`src/rtl/alu_seq.sv`:
```
// Sequential N-bit ALU with a valid/ready input handshake, registered y/f and a done pulse.
// MUL uses an iterative shift-add datapath; DIV/MOD use an iterative restoring divider.
module alu_seq #(
    parameter int unsigned N = 8
) (
    input  logic         clk,
    input  logic         rst,
    input  logic         in_valid,
    output logic         in_ready,
    input  logic [N-1:0] a,
    input  logic [N-1:0] b,
    input  logic [3:0]   op,
    output logic         busy,
    output logic         done,
    output logic [N-1:0] y,
    output logic [4:0]   f
);

    localparam int unsigned CW = $clog2(N + 1);
    localparam logic [N-1:0] N_VAL = N'(N);

    localparam logic [3:0] OP_ADD = 4'd0;
    localparam logic [3:0] OP_SUB = 4'd1;
    localparam logic [3:0] OP_MUL = 4'd2;
    localparam logic [3:0] OP_DIV = 4'd3;
    localparam logic [3:0] OP_MOD = 4'd4;
    localparam logic [3:0] OP_AND = 4'd5;
    localparam logic [3:0] OP_OR  = 4'd6;
    localparam logic [3:0] OP_XOR = 4'd7;
    localparam logic [3:0] OP_SHL = 4'd8;
    localparam logic [3:0] OP_SHR = 4'd9;

    typedef enum logic [1:0] {IDLE, RUN, DONE} state_t;

    state_t        state;
    logic [3:0]    op_r;
    logic [N-1:0]  opnd_r;
    logic [N-1:0]  hi_r;
    logic [N-1:0]  lo_r;
    logic [CW-1:0] cnt_r;

    logic          accept;
    logic          iter_op;
    logic [N:0]    add_sum;
    logic [N-1:0]  sc_y;
    logic [4:0]    sc_f;

    // Single-cycle results, including error cases (err set, zero left clear)
    always_comb begin
        accept  = in_valid && in_ready;
        iter_op = (op == OP_MUL) || (((op == OP_DIV) || (op == OP_MOD)) && (b != '0));
        add_sum = {1'b0, a} + {1'b0, b};
        sc_y    = '0;
        sc_f    = '0;
        case (op)
            OP_ADD: begin
                sc_y    = add_sum[N-1:0];
                sc_f[1] = add_sum[N];
                sc_f[0] = add_sum[N];
            end
            OP_SUB: begin
                sc_y    = (a < b) ? (b - a) : (a - b);
                sc_f[3] = (a < b);
            end
            OP_AND:  sc_y = a & b;
            OP_OR:   sc_y = a | b;
            OP_XOR:  sc_y = a ^ b;
            OP_SHL:  sc_y = (b >= N_VAL) ? '0 : (a << b);
            OP_SHR:  sc_y = (b >= N_VAL) ? '0 : (a >> b);
            default: sc_f[4] = 1'b1;
        endcase
        if (!sc_f[4]) begin
            sc_f[2] = (sc_y == '0);
        end
    end

    logic [N:0]   mul_sum;
    logic [N:0]   div_trial;
    logic [N-1:0] nx_hi;
    logic [N-1:0] nx_lo;
    logic [N-1:0] res_y;
    logic [4:0]   res_f;

    // One iteration: hi/lo hold {product high, multiplier} or {remainder, quotient}
    always_comb begin
        mul_sum   = {1'b0, hi_r} + {1'b0, opnd_r};
        div_trial = {hi_r, lo_r[N-1]} - {1'b0, opnd_r};
        if (op_r == OP_MUL) begin
            if (lo_r[0]) begin
                {nx_hi, nx_lo} = {mul_sum, lo_r[N-1:1]};
            end else begin
                {nx_hi, nx_lo} = {1'b0, hi_r, lo_r[N-1:1]};
            end
        end else if (!div_trial[N]) begin
            nx_hi = div_trial[N-1:0];
            nx_lo = {lo_r[N-2:0], 1'b1};
        end else begin
            nx_hi = {hi_r[N-2:0], lo_r[N-1]};
            nx_lo = {lo_r[N-2:0], 1'b0};
        end

        res_y = '0;
        res_f = '0;
        case (op_r)
            OP_MUL: begin
                res_y    = nx_lo;
                res_f[0] = (nx_hi != '0);
            end
            OP_DIV:  res_y = nx_lo;
            default: res_y = nx_hi;
        endcase
        res_f[2] = (res_y == '0);
    end

    always_ff @(posedge clk or posedge rst) begin
        if (rst) begin
            state    <= IDLE;
            op_r     <= '0;
            opnd_r   <= '0;
            hi_r     <= '0;
            lo_r     <= '0;
            cnt_r    <= '0;
            in_ready <= 1'b0;
            busy     <= 1'b0;
            done     <= 1'b0;
            y        <= '0;
            f        <= '0;
        end else begin
            done <= 1'b0;
            case (state)
                IDLE, DONE: begin
                    state    <= IDLE;
                    in_ready <= 1'b1;
                    busy     <= 1'b0;
                    if (accept) begin
                        op_r <= op;
                        if (iter_op) begin
                            state    <= RUN;
                            in_ready <= 1'b0;
                            busy     <= 1'b1;
                            cnt_r    <= CW'(N);
                            opnd_r   <= (op == OP_MUL) ? a : b;
                            hi_r     <= '0;
                            lo_r     <= (op == OP_MUL) ? b : a;
                        end else begin
                            state <= DONE;
                            y     <= sc_y;
                            f     <= sc_f;
                            done  <= 1'b1;
                        end
                    end
                end
                RUN: begin
                    hi_r  <= nx_hi;
                    lo_r  <= nx_lo;
                    cnt_r <= cnt_r - CW'(1);
                    if (cnt_r == CW'(1)) begin
                        state    <= DONE;
                        in_ready <= 1'b1;
                        busy     <= 1'b0;
                        done     <= 1'b1;
                        y        <= res_y;
                        f        <= res_f;
                    end
                end
                default: state <= IDLE;
            endcase
        end
    end

endmodule

```
`config.mk`:
```
export PLATFORM = asap7
export DESIGN_NAME = alu_seq
export DESIGN_NICKNAME = d
export VERILOG_FILES = /design/src/rtl/alu_seq.sv
export SDC_FILE = /design/constraint.sdc
export NUM_CORES = 1
export LEC_CHECK = 0
export ABC_CLOCK_PERIOD_IN_PS = 1080
export BUFFER_PORTS_ARGS = -buffer_cell BUFx2_ASAP7_75t_R
export CAP_MARGIN = 20
export CELL_PAD_IN_SITES_DETAIL_PLACEMENT = 1
export CELL_PAD_IN_SITES_GLOBAL_PLACEMENT = 1
export CORE_ASPECT_RATIO = 0.75
export CORE_MARGIN = 1
export CORE_UTILIZATION = 44
export CORNER = TC
export DETAILED_ROUTE_END_ITERATION = 8
export GPL_TIMING_DRIVEN = 0
export PLACE_DENSITY = 0.88
export SKIP_LAST_GASP = 1
export SYNTH_ARGS = -nofsm -noshare
export SYNTH_HDL_FRONTEND = slang
export SYNTH_SLANG_ARGS = --single-unit
export TNS_END_PERCENT = 10
```
`constraint.sdc`:
```
# times in ps, capacitances in fF
create_clock -name clk -period 1080 [get_ports clk]
set_clock_uncertainty 5 [all_clocks]
set_input_delay 108 -clock clk [delete_from_list [all_inputs] [get_ports clk]]
set_output_delay 108 -clock clk [all_outputs]
set_load 5 [all_outputs]
```
[Word-level counts from Yosys, hierarchy flattened]
Cells that the tools add are included.
Cells by class
  reduce and logical (&&, ||, !) cells: 19
  multiplexer cells: 50
  eq/ne operators: 18
  bitwise gates (word level): 3
  $add $sub $neg: 6
  order comparisons: 2
  shift operators: 2
Operator list (count)
  8-bit two-way mux: 18
  8-bit case mux with 7 select lines: 1
  8-bit case mux with 2 select lines: 3
  8-bit by 8-bit adder with 9-bit output: 2
  4-bit by 2-bit == test with 1-bit output, second input constant: 4
  4-bit by 3-bit == test with 1-bit output, second input constant: 4
  8-bit zero test: 2
  8-bit nonzero test: 2
  8-bit subtractor: 2
  5-bit two-way mux: 3
  1-bit two-way mux: 13
  5-bit case mux with 2 select lines: 1
  9-bit by 8-bit subtractor with 9-bit output: 1
  8-bit bitwise AND: 1
  4-bit by 1-bit == test with 1-bit output, second input constant: 2
  4-bit == test, second input constant: 2
  8-bit by 4-bit greater-or-equal comparator with 1-bit output, second input constant: 1
  8-bit < comparator: 1
  2-bit two-way mux: 4
  4-bit two-way mux: 2
  2-bit inequality test, second input constant: 4
  8-bit bitwise OR: 1
  4-bit case mux with 2 select lines: 1
  8-bit by 8-bit << shifter with 8-bit output: 1
  17 further kinds: 24
Storage, ports and cells
  register bits after elaboration: 50
  word-level logic and storage cells: 111

[Depth between registers and ports, before layout]
Gate-level depths: netlist of run 1.
  word-level depth: 8
  depth in mapped cells: 15

[Least setup slack after synthesis of run 1]
Ideal clock, no wire load.
  kind: input-to-reg
  from: input port b[0]
  to: register f[2]
  data arrival time: 484.9 ps
  setup slack: 569.2 ps
  required time: 1054.1 ps
  buffers on the path: 2
  library setup time: 20.9 ps
  stages on the path: 15
  cells stage by stage: BUFx3 BUFx2 AND2x2 FAx1 INVx1 FAx1 OAI21x1 AO221x1 AOI21x1 NOR3x1 OR3x1 AOI211x1 AND4x1 AO32x1 AO32x2
Between the ends
  longest elaborated chain between the ends: 8
  elaborated cells on any way between the ends: 24
  classes of those cells: add/sub: 3; order compare: 2; eq/ne: 1; shift: 2; mux: 8; bitwise: 3; reduce/logical: 5
RTL lines
  start, declared: line 11  | input logic [N-1:0] b,
  8-bit subtractor (tied with other cells): line 62  | sc_y = (a < b) ? (b - a) : (a - b);
  8-bit two-way mux (on tied branches): line 62, 68, 69
  8-bit case mux with 7 select lines: line 55  | case (op)
  8-bit zero test: line 73  | sc_f[2] = (sc_y == '0);
  1-bit two-way mux: line 72  | if (!sc_f[4]) begin
  5-bit two-way mux: line 137  | if (iter_op) begin
  5-bit two-way mux: line 135  | if (accept) begin
  5-bit case mux with 2 select lines: line 130  | case (state)
  end signal, assigned: line 163  | f <= res_f;
  end, declared: line 16  | output logic [4:0] f
Several ways; a longest one is shown, not always the timed one. The select of a mux whose other input is x is not followed.
A chain may end at the register's enable or synchronous reset.

[Worst setup path in the final report of run 1]
  from: register opnd_r[0]
  to: register f[2]
Between the ends
  longest elaborated chain between the ends: 7
  elaborated cells on any way between the ends: 12
  classes of those cells: add/sub: 2; mux: 9; reduce/logical: 1
RTL lines
  start, declared: line 37  | logic [N-1:0] opnd_r;
  start signal, assigned: line 142  | opnd_r <= (op == OP_MUL) ? a : b;
  9-bit by 8-bit subtractor with 9-bit output / 8-bit by 8-bit adder with 9-bit output (equally long branches): line 87, 86
  8-bit two-way mux (tied with other cells): line 94  | end else if (!div_trial[N]) begin
  8-bit two-way mux: line 88  | if (op_r == OP_MUL) begin
  8-bit two-way mux (*): line 104  | case (op_r)
  8-bit zero test (*): line 112  | res_f[2] = (res_y == '0);
  5-bit two-way mux (*): line 157  | if (cnt_r == CW'(1)) begin
  5-bit case mux with 2 select lines (*): line 130
Mark *: on every way between the ends. The rest lies on a longest branch, timed or not. The select of a mux whose other input is x is not followed.

==> results of run 1 <==
[per-layer routing]
layer | share of wire, % | up-vias
M2 | 38 | 4352
M1 | - | 2815
M6 | 0.039 | 0
M4 | 17 | 30
M5 | 0.94 | 4
M7 | 0 | -
M3 | 43 | 672
[worst reg2reg max path, stage by stage (launching register included)]
cell         delay, ps
DFFASRHQNx1         59
BUFx2               32
INVx1               17
AND2x2              24
FAx1                26
MAJx2               41
OA211x2             35
AO21x2              31
XNOR2x1             18
BUFx6f              27
AND3x2              38
OA31x2              30
AND5x1              41
AND5x1              41
AO32x2              30
[power by group through the flow]
stage / Clock [mW] / Sequential, mW / Combinational, mW
after floorplan: 0 / 0.0918 / 0.242
after global placement: 0 / 0.0940 / 0.275
after detailed placement: 0 / 0.0945 / 0.279
after CTS: 0.0304 / 0.0930 / 0.280
after global routing: 0.0318 / 0.0942 / 0.292
final: 0.0300 / 0.0932 / 0.282
[flip-flops by register name (all words and copies together) (netlist names)]
signal,cells
y,8
f,5
cnt_r,4
op_r,4
opnd_r,8
busy,1
hi_r,8
lo_r,8
done,1
state,2
in_ready,1
[placed cells by master, fill, tap and decap left out, types with 7 or more instances in the layout]
cell type and instances:
DFFASRHQNx1 50, BUFx6f 8, OR4x1 18, AND3x1 38
OA211x2 40, INVx1 66, NAND2x1 65, AO21x1 76
OAI21x1 17, AOI221x1 7, AND2x2 44, BUFx3 7
OA21x2 26, OR2x2 18, XNOR2x2 18, XOR2x2 9
NOR2x1 19, TIEHIx1 50, MAJx2 23, AOI21x1 21
AO32x1 8, AO22x1 10, AO221x1 16, INVx2 7
OR3x1 33, BUFx2 76
[worst paths after layout]
path	startpoint	end	slack, ps
worst min register to register	y[1]$_DFFE_PP0P_	y[1]$_DFFE_PP0P_	54
worst max-delay path	opnd_r[0]$_DFFE_PP0P_	f[2]$_DFFE_PP0P_	568
worst min-delay path	y[1]$_DFFE_PP0P_	y[1]$_DFFE_PP0P_	54
max in group asynchronous	rst	hi_r[0]$_DFFE_PP0P_	931
worst max register to register	opnd_r[0]$_DFFE_PP0P_	f[2]$_DFFE_PP0P_	568
min in group asynchronous	rst	busy$_DFFE_PP0P_	58
[cells by family (layout without fill, tap and decap cells)]
family	Yosys count	in the layout	share of synthesized area, %
AOI/OAI and AO/OA	246	246	31.8
xor gates and xnor gates	31	31	5.63
adders and majority gates	28	28	4.52
buffers and inverters	136	177	9.72
DFF	50	50	21.2
other	1	50	0.0489
and+or+nand+nor	262	262	27.1
[area by class of cell]
class,instances,area [µm²],area share [%]
well taps,90,2.62,2.68
tie cells,50,2.19,2.23
repair buffers,33,2.65,2.71
plain buffers,62,5.34,5.45
multi-input cells,567,61.7,63.1
flip-flops and latches,50,19.0,19.4
clock buffers,5,0.510,0.521
clock inverters,3,0.510,0.521
inverters,74,3.37,3.44
[metrics by stage]
step / setup WS, ps / power [mW] / util (%) / cell area, µm² / instances
2_1_floorplan: 569 / 0.334 / - / 91.6 / 803
3_3_place_gp: 522 / 0.369 / 48.4 / 96.5 / 925
3_5_place_dp: 521 / 0.373 / 48.6 / 96.9 / 926
4_1_cts: 572 / 0.403 / 49.1 / 97.9 / 934
5_1_grt: 556 / 0.418 / 49.1 / 97.9 / 934
6_report: 568 / 0.405 / 49.1 / 97.9 / 934
==> results.py, run 1 <==
metrics = {
    "synthesis": {
        "yosys.area.top_type_share_pct": 21.2,
        "syn_avg_cell_area_um2": 0.119,
        "synth.most_common_cell": "AO21x1",
        "ys.flop_type": "DFFASRHQNx1",
        "synth_common_cells": "76 x AO21x1, 67 x INVx1, 65 x NAND2x1",
        "ys_ff_latch": 50,
        "synth_cells": 754,
        "synth_top_cells_by_area": "DFFASRHQNx1 21%, AO21x1 7.4%, NAND2x1 6.4%",
        "synth_area_um2": 89.4,
        "yosysTopAreaCell": "DFFASRHQNx1",
        "async_flop_share_pct": 100,
        "ys_warn_count": 1,
        "post_synth_num_cell_types": 49,
        "seq_area_frac_synth_pct": 21.2,
    },
    "job": {
        "maxCapViolations": 0,
    },
    "clock_network": {
        "htree_levels": 2,
        "cts_root_buf": "BUFx4",
        "clkTransAtPathRegs_ps": 31,
        "cts_tree": "built",
        "clockBufferDepth": 2,
        "postCtsResizedCells": 0,
        "clock-sinks": 50,
        "cts_setup_buffers": 0,
        "postCtsHoldBufs": 0,
        "cts_buffers": 5,
        "clock_latency_ps": 61,
    },
    "drt": {
        "drt-total-wl_mm": 2.56,
        "drt_iter0_drc": 195,
        "wl_m4_um": 447,
        "ant_nets": 0,
        "first_pass_iters": 5,
        "dr_total_vias": 7873,
        "viasPerCell": 8.43,
        "routedWlPerCell_um": 2.74,
        "m3WireLength_mm": 1.10,
        "m2_length_um": 985,
        "drc": 0,
    },
    "grt": {
        "grt_use_m3_pct": 20.1,
        "m2_usage_pct": 29.8,
        "grtUsageTotal_pct": 11.5,
        "grt_pass1_wl_mm": 3.88,
        "gr-total-overflow": 0,
        "grt_pass1_vias": 7070,
        "busiest_layer": "M2",
        "use_m4_pct": 5.33,
        "grt_start_max_net_pins": 30,
    },
    "timing": {
        "fin_crit_sh_pct": 47.4,
        "maxSlewHeadroom_pct": 69.0,
        "rsz0062_at_grt": "no",
        "setup_violations": 0,
        "fin_tns_setup_ps": 0,
        "finalCriticalPeriod_ps": 512,
        "max_freq_mhz": 1950,
        "final_hold_viol_count": 0,
        "slew_viol_final": 0,
        "hold_slack_ps": 54.3,
        "worst_pin_slew_ps": 99.4,
    },
    "worst_setup_path": {
        "cp_max_fo": 10,
        "crit_arrival_ps": 553,
        "critical_path_class": "flip-flop to flip-flop",
        "critPathBufInv": 3,
        "r2r_cells": 14,
        "critPathRequiredTime_ps": 1120,
        "cp_top_family": "simple AND/OR/NAND/NOR gates",
        "cp_slowest_cell": "DFFASRHQNx1",
        "cpMostUsedCell": "AND5x1",
        "cp-end-kind": "flip-flop",
        "critPathLaunchType": "flip-flop",
        "path_cells": "BUFx2, INVx1, AND2x2, FAx1, MAJx2, OA211x2, AO21x2, XNOR2x1, BUFx6f, AND3x2, OA31x2, AND5x1, AND5x1, AO32x2",
        "critPathMaxStageDelay_ps": 59,
        "path_depth": 14,
    },
    "power_and_ir_drop": {
        "internal_power_uw": 220,
        "power_density_nw_per_um2": 4130,
        "p_clk_share_pct": 7.4,
        "p_leak_nw": 73.3,
        "vdd_drop_max_v": 0.00176,
        "p_switching_uw": 184,
        "swShare_pct": 45.5,
        "seqPwrFrac_pct": 23.0,
        "comb_power_share_pct": 69.6,
    },
    "floorplan": {
        "dieHeight_um": 14.3,
        "start_util_pct": 44.8,
        "ios": 39,
        "fp.dieW_um": 18.5,
        "dieArea_um2": 265,
        "num_rows": 45,
        "coreArea_um2": 199,
    },
    "placement": {
        "gp_congestion": 0.636,
        "dp.final_hpwl_mm": 2.05,
        "io_buffers": 32,
    },
    "finish": {
        "area_delta_synth_final_pct": 9.46,
        "nNetsFinal": 871,
        "n_antenna_cell": 0,
        "fill_cells": 1458,
        "drive_gt1_share_pct": 36.3,
    },
    "status": {
        "outcome": "finished clean",
    },
    "worst_hold_path": {
        "min_delay_path_depth": 1,
        "worst_hold_path_type": "flip-flop to flip-flop",
    },
}
(Power assumes the default switching activity.)
==> run 2, diff against run 1 <==
--- a/config.mk
+++ b/config.mk
@@ -5,7 +5,7 @@
 export SDC_FILE = /design/constraint.sdc
 export NUM_CORES = 1
 export LEC_CHECK = 0
-export ABC_CLOCK_PERIOD_IN_PS = 1080
+export ABC_CLOCK_PERIOD_IN_PS = 430
 export BUFFER_PORTS_ARGS = -buffer_cell BUFx2_ASAP7_75t_R
 export CAP_MARGIN = 20
 export CELL_PAD_IN_SITES_DETAIL_PLACEMENT = 1
@@ -16,7 +16,7 @@
 export CORNER = TC
 export DETAILED_ROUTE_END_ITERATION = 8
 export GPL_TIMING_DRIVEN = 0
-export PLACE_DENSITY = 0.88
+export PLACE_DENSITY = 0.91
 export SKIP_LAST_GASP = 1
 export SYNTH_ARGS = -nofsm -noshare
 export SYNTH_HDL_FRONTEND = slang
==> constraint.sdc (replaced) <==
# times in ps, capacitances in fF
create_clock -name clk -period 430 [get_ports clk]
set_clock_uncertainty 5 [all_clocks]
set_input_delay 43 -clock clk [delete_from_list [all_inputs] [get_ports clk]]
set_output_delay 43 -clock clk [all_outputs]
set_load 5 [all_outputs]
==> run 2 against run 1 <==
  * The flow now finishes with violations (negative setup slack)
  * Combinational power grew to 2.6 times the previous value
  * Clock-buffer cell count rose by 1
  * Critical endpoint unchanged
  * Flip-flop and latch count did not move
  * Largest cell class unchanged
  * Sequential power rose by 150%
  * Global-route usage decreased by 0.065 points
  * Routed wire length is 0.66% lower
==> results.py, run 2 (synthesis gave the netlist of run 1 again) <==
metrics = {
    "worst_setup_path": {
        "critPathLaunchType": "flip-flop",
        "reg2reg_from": "opnd_r[0]$_DFFE_PP0P_",
        "crit_arrival_ps": 514,
        "cp_max_fo": 4,
        "critPathRequiredTime_ps": 468,
        "cp-end-kind": "flip-flop",
        "setup.worst_path.start": "opnd_r[0]$_DFFE_PP0P_",
        "critical_path_class": "flip-flop to flip-flop",
    },
    "floorplan": {
        "fp.dieW_um": 18.5,
        "coreArea_um2": 199,
        "dieArea_um2": 265,
        "dieHeight_um": 14.3,
        "num_rows": 45,
        "ios": 39,
        "start_util_pct": 44.8,
    },
    "finish": {
        "stdcell_count": 945,
        "fin_util_pct": 49.7,
        "area_delta_synth_final_pct": 10.8,
        "drive_gt1_share_pct": 37.4,
        "n_antenna_cell": 0,
        "nNetsFinal": 883,
        "final_cell_mix": "76 x BUFx2, 76 x AO21x1, 65 x NAND2x1",
    },
    "timing": {
        "setup_violations": 6,
        "worst_pin_slew_ps": 92.3,
        "finalCriticalPeriod_ps": 476,
        "rsz0062_at_grt": "yes",
        "final_hold_viol_count": 0,
        "slew_viol_final": 0,
        "maxSlewHeadroom_pct": 71.2,
        "max_freq_mhz": 2100,
        "fin_crit_sh_pct": 111,
        "setup_slack_ps": -46.1,
        "fin_tns_setup_ps": -179,
    },
    "power_and_ir_drop": {
        "power_density_nw_per_um2": 10500,
        "swShare_pct": 44.6,
        "comb_power_share_pct": 70.9,
        "vdd_drop_max_v": 0.00511,
        "seqPwrFrac_pct": 22.0,
        "p_clk_share_pct": 7.1,
        "internal_power_uw": 578,
        "p_leak_nw": 75.4,
        "p_switching_uw": 465,
    },
    "clock_network": {
        "cts_tree": "built",
        "clockBufferDepth": 2,
        "clkTransAtPathRegs_ps": 29,
        "cts_root_buf": "BUFx4",
        "cts_buffers": 5,
        "clock-sinks": 50,
        "clock_latency_ps": 61,
        "htree_levels": 2,
    },
    "grt": {
        "grt_start_max_net_pins": 32,
        "grtUsageTotal_pct": 11.4,
        "grt_pass1_wl_mm": 3.91,
        "grt_pass1_vias": 7168,
        "gr-total-overflow": 0,
    },
    "drt": {
        "drt-total-wl_mm": 2.55,
        "drt_iter0_drc": 218,
        "viasPerCell": 8.45,
        "ant_nets": 0,
        "routedWlPerCell_um": 2.69,
        "first_pass_iters": 4,
        "drc": 0,
        "dr_total_vias": 7983,
    },
    "placement": {
        "dp.final_hpwl_mm": 2.00,
        "io_buffers": 32,
        "place_inst": 926,
        "gp_congestion": 0.639,
    },
    "status": {
        "violations": "negative setup slack",
        "outcome": "finished with violations",
    },
    "worst_hold_path": {
        "worst_hold_path_type": "input port to asynchronous set/reset pin",
    },
    "job": {
        "maxCapViolations": 0,
    },
}
==> run 2: path summary, 6_finish.rpt <==
check | slack [ps] | cells after the start | end
setup / recovery | -46 | 14 | f[2]$_DFFE_PP0P_
hold / removal | 7 | 3 | hi_r[6]$_DFFE_PP0P_
setup reg to reg | -46 | 14 | f[2]$_DFFE_PP0P_
hold reg to reg | 52 | 1 | busy$_DFFE_PP0P_
max in group asynchronous | 326 | 4 | hi_r[1]$_DFFE_PP0P_
min in group clk | 9 | 2 | op_r[3]$_DFFE_PP0P_
==> run 2: worst max-delay path: stages (launching register included) <==
cell         delay (ps)
DFFASRHQNx1          66
BUFx6f               24
INVx3                 8
AND2x4               19
FAx1                 22
MAJx2                34
OA211x2              35
AO21x2               31
XNOR2x1              24
BUFx3                31
AND3x4               29
OA31x2               28
AND5x1               36
AND5x1               39
AO32x2               28
==> run 2: stage by stage <==
stage | instance area, µm² | power [mW] | setup slack [ps] | hold slack, ps
2_1_floorplan | 91.8 | 0.842 | -26.6 | 48.7
3_3_place_gp | 96.7 | 0.927 | -51.7 | 52.6
3_5_place_dp | 97.1 | 0.940 | -55.6 | 52.9
4_1_cts | 98.6 | 1.03 | -53.9 | 9.64
5_1_grt | 99.0 | 1.08 | -59.2 | 9.23
6_report | 99.0 | 1.04 | -46.1 | 7.37
==> run 2: final cells by class <==
type | count | area, µm²
clock inverter | 1 | 0.0729
clock buffer | 6 | 0.685
fill | 1444 | 100
timing repair buffer | 45 | 3.69
sequential | 50 | 19.0
buffer | 62 | 5.41
tie | 50 | 2.19
multi-input combinational | 567 | 62.0
tap | 90 | 2.62
inverter | 74 | 3.41
==> run 2: repair_timing <==
action | in CTS | in global routing
setup endpoints to repair | 7 | 11
gates resized for setup | 4 | 0
pin swaps | 7 | 6
hold buffers | 1 | 0
endpoints found under the hold margin | 19 | 0
gates cloned | 1 | 0
setup buffers | 5 | 5
==> run 2: routing by layer <==
metal	vias to the layer above	track usage (%)	wire length (µm)
M3	676	20.8	1130
M2	4430	30.0	960
M1	2836	-	-
M7	-	0	0
M4	39	4.18	425
M6	0	0	1
M5	2	0.912	24
==> run 2: power groups by stage <==
stage          Clock, mW  Combinational, mW  Sequential (mW)
3_3_place_gp           0              0.690            0.236
3_5_place_dp           0              0.702            0.238
5_1_grt           0.0776              0.769            0.232
4_1_cts           0.0739              0.721            0.231
2_1_floorplan          0              0.611            0.231
6_report          0.0740              0.739            0.230
==> run 3, diff against run 2 <==
--- a/config.mk
+++ b/config.mk
@@ -11,7 +11,6 @@
 export CELL_PAD_IN_SITES_DETAIL_PLACEMENT = 1
 export CELL_PAD_IN_SITES_GLOBAL_PLACEMENT = 1
 export CORE_ASPECT_RATIO = 0.75
-export CORE_MARGIN = 1
 export CORE_UTILIZATION = 44
 export CORNER = TC
 export DETAILED_ROUTE_END_ITERATION = 8
==> constraint.sdc (replaced) <==
# times in ps, capacitances in fF
create_clock -name clk -period 430 [get_ports clk]
set_clock_uncertainty 5 [all_clocks]
set_input_delay 64.5 -clock clk [delete_from_list [all_inputs] [get_ports clk]]
set_output_delay 64.5 -clock clk [all_outputs]
set_load 5 [all_outputs]
==> run 3 against run 2 <==
  * The run still ends with negative setup slack unresolved
  * Non-clock buffer count grew 2
  * Register-to-register slack lost 4 ps
  * Worst hold slack better by 3.2 ps
  * Via count rose by 0.56%
  * Routed wire length up 3.0%
  * Sequential share of layout area hardly changed
  * Setup slack worse by 3.9 ps
  * First-iteration DRC count is 7.3% higher
  * Power grew 1.6%
  * Utilization rose by 0.10 points
  * Fmax down 0.82%
  * Global-route usage is 0.093 points higher
  * Largest power group unchanged
==> results.py, run 3 (synthesis gave the netlist of run 1 again) <==
metrics = {
    "power_and_ir_drop": {
        "p_leak_nw": 75.7,
        "vdd_drop_max_v": 0.00490,
        "total_power_mw": 1.06,
        "power_density_nw_per_um2": 10700,
    },
    "timing": {
        "maxSlewHeadroom_pct": 66.3,
        "final_hold_viol_count": 0,
        "slew_viol_final": 0,
        "fin_crit_sh_pct": 112,
        "worst_pin_slew_ps": 108,
        "fin_tns_setup_ps": -194,
        "setup_slack_ps": -50.0,
        "setup_violations": 7,
        "max_freq_mhz": 2080,
        "rsz0062_at_grt": "yes",
        "finalCriticalPeriod_ps": 480,
    },
    "finish": {
        "drive_gt1_share_pct": 37.5,
        "layout_commonest_cell": "AO21x1",
        "final_cell_mix": "76 x AO21x1, 74 x BUFx2, 65 x NAND2x1",
        "area_delta_synth_final_pct": 11.0,
        "multi_input_area_um2": 62.0,
        "n_antenna_cell": 0,
        "seq_area_um2": 19.0,
        "nNetsFinal": 885,
        "fill_cells": 1447,
        "stdcell_count": 947,
    },
    "grt": {
        "grtUsageTotal_pct": 11.5,
        "grt_pass1_vias": 6981,
        "gr-total-overflow": 0,
        "grt_start_max_net_pins": 30,
        "grt_pass1_wl_mm": 3.87,
    },
    "placement": {
        "io_buffers": 32,
        "gp_congestion": 0.638,
        "place_ws_ps": -64.6,
        "place_inst": 926,
        "dp.final_hpwl_mm": 2.05,
    },
    "worst_setup_path": {
        "critPathMaxStageDelay_ps": 60,
        "cp_slowest_cell": "DFFASRHQNx1",
        "path_cells": "BUFx3, INVx2, AND2x4, FAx1, MAJx2, OA211x2, AO21x2, XNOR2x1, BUFx3, AOI21x1, OA31x2, AND5x1, AND5x1, AO32x2",
        "critical_path_class": "flip-flop to flip-flop",
        "cp_top_family": "compound AO/OA/AOI/OAI gates",
        "critPathLaunchType": "flip-flop",
        "cp-end-kind": "flip-flop",
        "cp_max_fo": 5,
        "critPathRequiredTime_ps": 470,
        "critPathBufInv": 3,
        "crit_arrival_ps": 520,
    },
    "status": {
        "violations": "negative setup slack",
        "outcome": "finished with violations",
    },
    "clock_network": {
        "cts_root_buf": "BUFx4",
        "cts_tree": "built",
        "htree_levels": 2,
        "clkTransAtPathRegs_ps": 30,
        "clock_latency_ps": 62,
        "clock-sinks": 50,
        "clockBufferDepth": 2,
        "cts_buffers": 5,
    },
    "floorplan": {
        "num_rows": 45,
        "start_util_pct": 44.8,
        "dieHeight_um": 14.3,
        "dieArea_um2": 265,
        "ios": 39,
        "coreArea_um2": 199,
        "fp.dieW_um": 18.5,
    },
    "drt": {
        "first_pass_iters": 4,
        "drc": 0,
        "ant_nets": 0,
        "drt_iter0_drc": 234,
        "routedWlPerCell_um": 2.77,
        "dr_total_vias": 8028,
        "viasPerCell": 8.48,
        "drt-total-wl_mm": 2.62,
    },
    "worst_hold_path": {
        "worst_hold_path_type": "input port to asynchronous set/reset pin",
    },
    "job": {
        "maxCapViolations": 0,
    },
}
[run 3: final timing paths]
path,slack (ps),startpoint,depth (start not counted),endpoint
max in group asynchronous,320,rst,3,opnd_r[4]$_DFFE_PP0P_
setup reg to reg,-50,opnd_r[0]$_DFFE_PP0P_,14,f[2]$_DFFE_PP0P_
min in group clk,30,op[3],2,op_r[3]$_DFFE_PP0P_
setup / recovery,-50,opnd_r[0]$_DFFE_PP0P_,14,f[2]$_DFFE_PP0P_
hold reg to reg,55,busy$_DFFE_PP0P_,1,busy$_DFFE_PP0P_
hold / removal,11,rst,2,cnt_r[0]$_DFFE_PP0P_
[run 3: what timing repair did]
item	in CTS	in global routing
hold buffers	0	0
pin swaps	6	7
gates cloned	1	0
endpoints found under the setup margin	7	10
setup buffers	10	3
resized for setup	1	0
[run 3: layer usage]
metal	routed length, µm	track usage, %	up-vias
M1	-	-	2842
M2	984	29.7	4431
M3	1160	20.3	715
M4	454	5.39	36
M5	22	1.05	4
M6	2	0	0
M7	0	0	-
[run 3: report_power, final]
group	leakage (nW)	internal [mW]	total (mW)	switching, mW
registers	8.65	0.192	0.231	0.0382
clock network	1.06	0.0327	0.0800	0.0473
logic	66.0	0.360	0.749	0.389
total	75.7	0.585	1.06	0.474
[run 3: final cells by class]
type	instances	share of cell area (%)
Tap cell	90	2.64
Clock inverter	1	0.118
Tie cell	50	2.20
Multi-Input combinational cell	567	62.4
Clock buffer	6	0.720
Inverter	74	3.42
Sequential cell	50	19.1
Timing Repair Buffer	47	3.91
Buffer	62	5.46
[run 3: metrics by stage]
| stage | hold slack [ps] | area (µm²) | utilization (%) |
|---|---|---|---|
| finish | 10.5 | 99.2 | 49.8 |
| global route | 12.4 | 99.2 | 49.8 |
| CTS | 15.7 | 99.0 | 49.6 |
| detailed placement | 56.0 | 97.2 | 48.7 |
| global placement | 52.3 | 96.9 | 48.6 |
| floorplan | 50.1 | 91.9 | - |
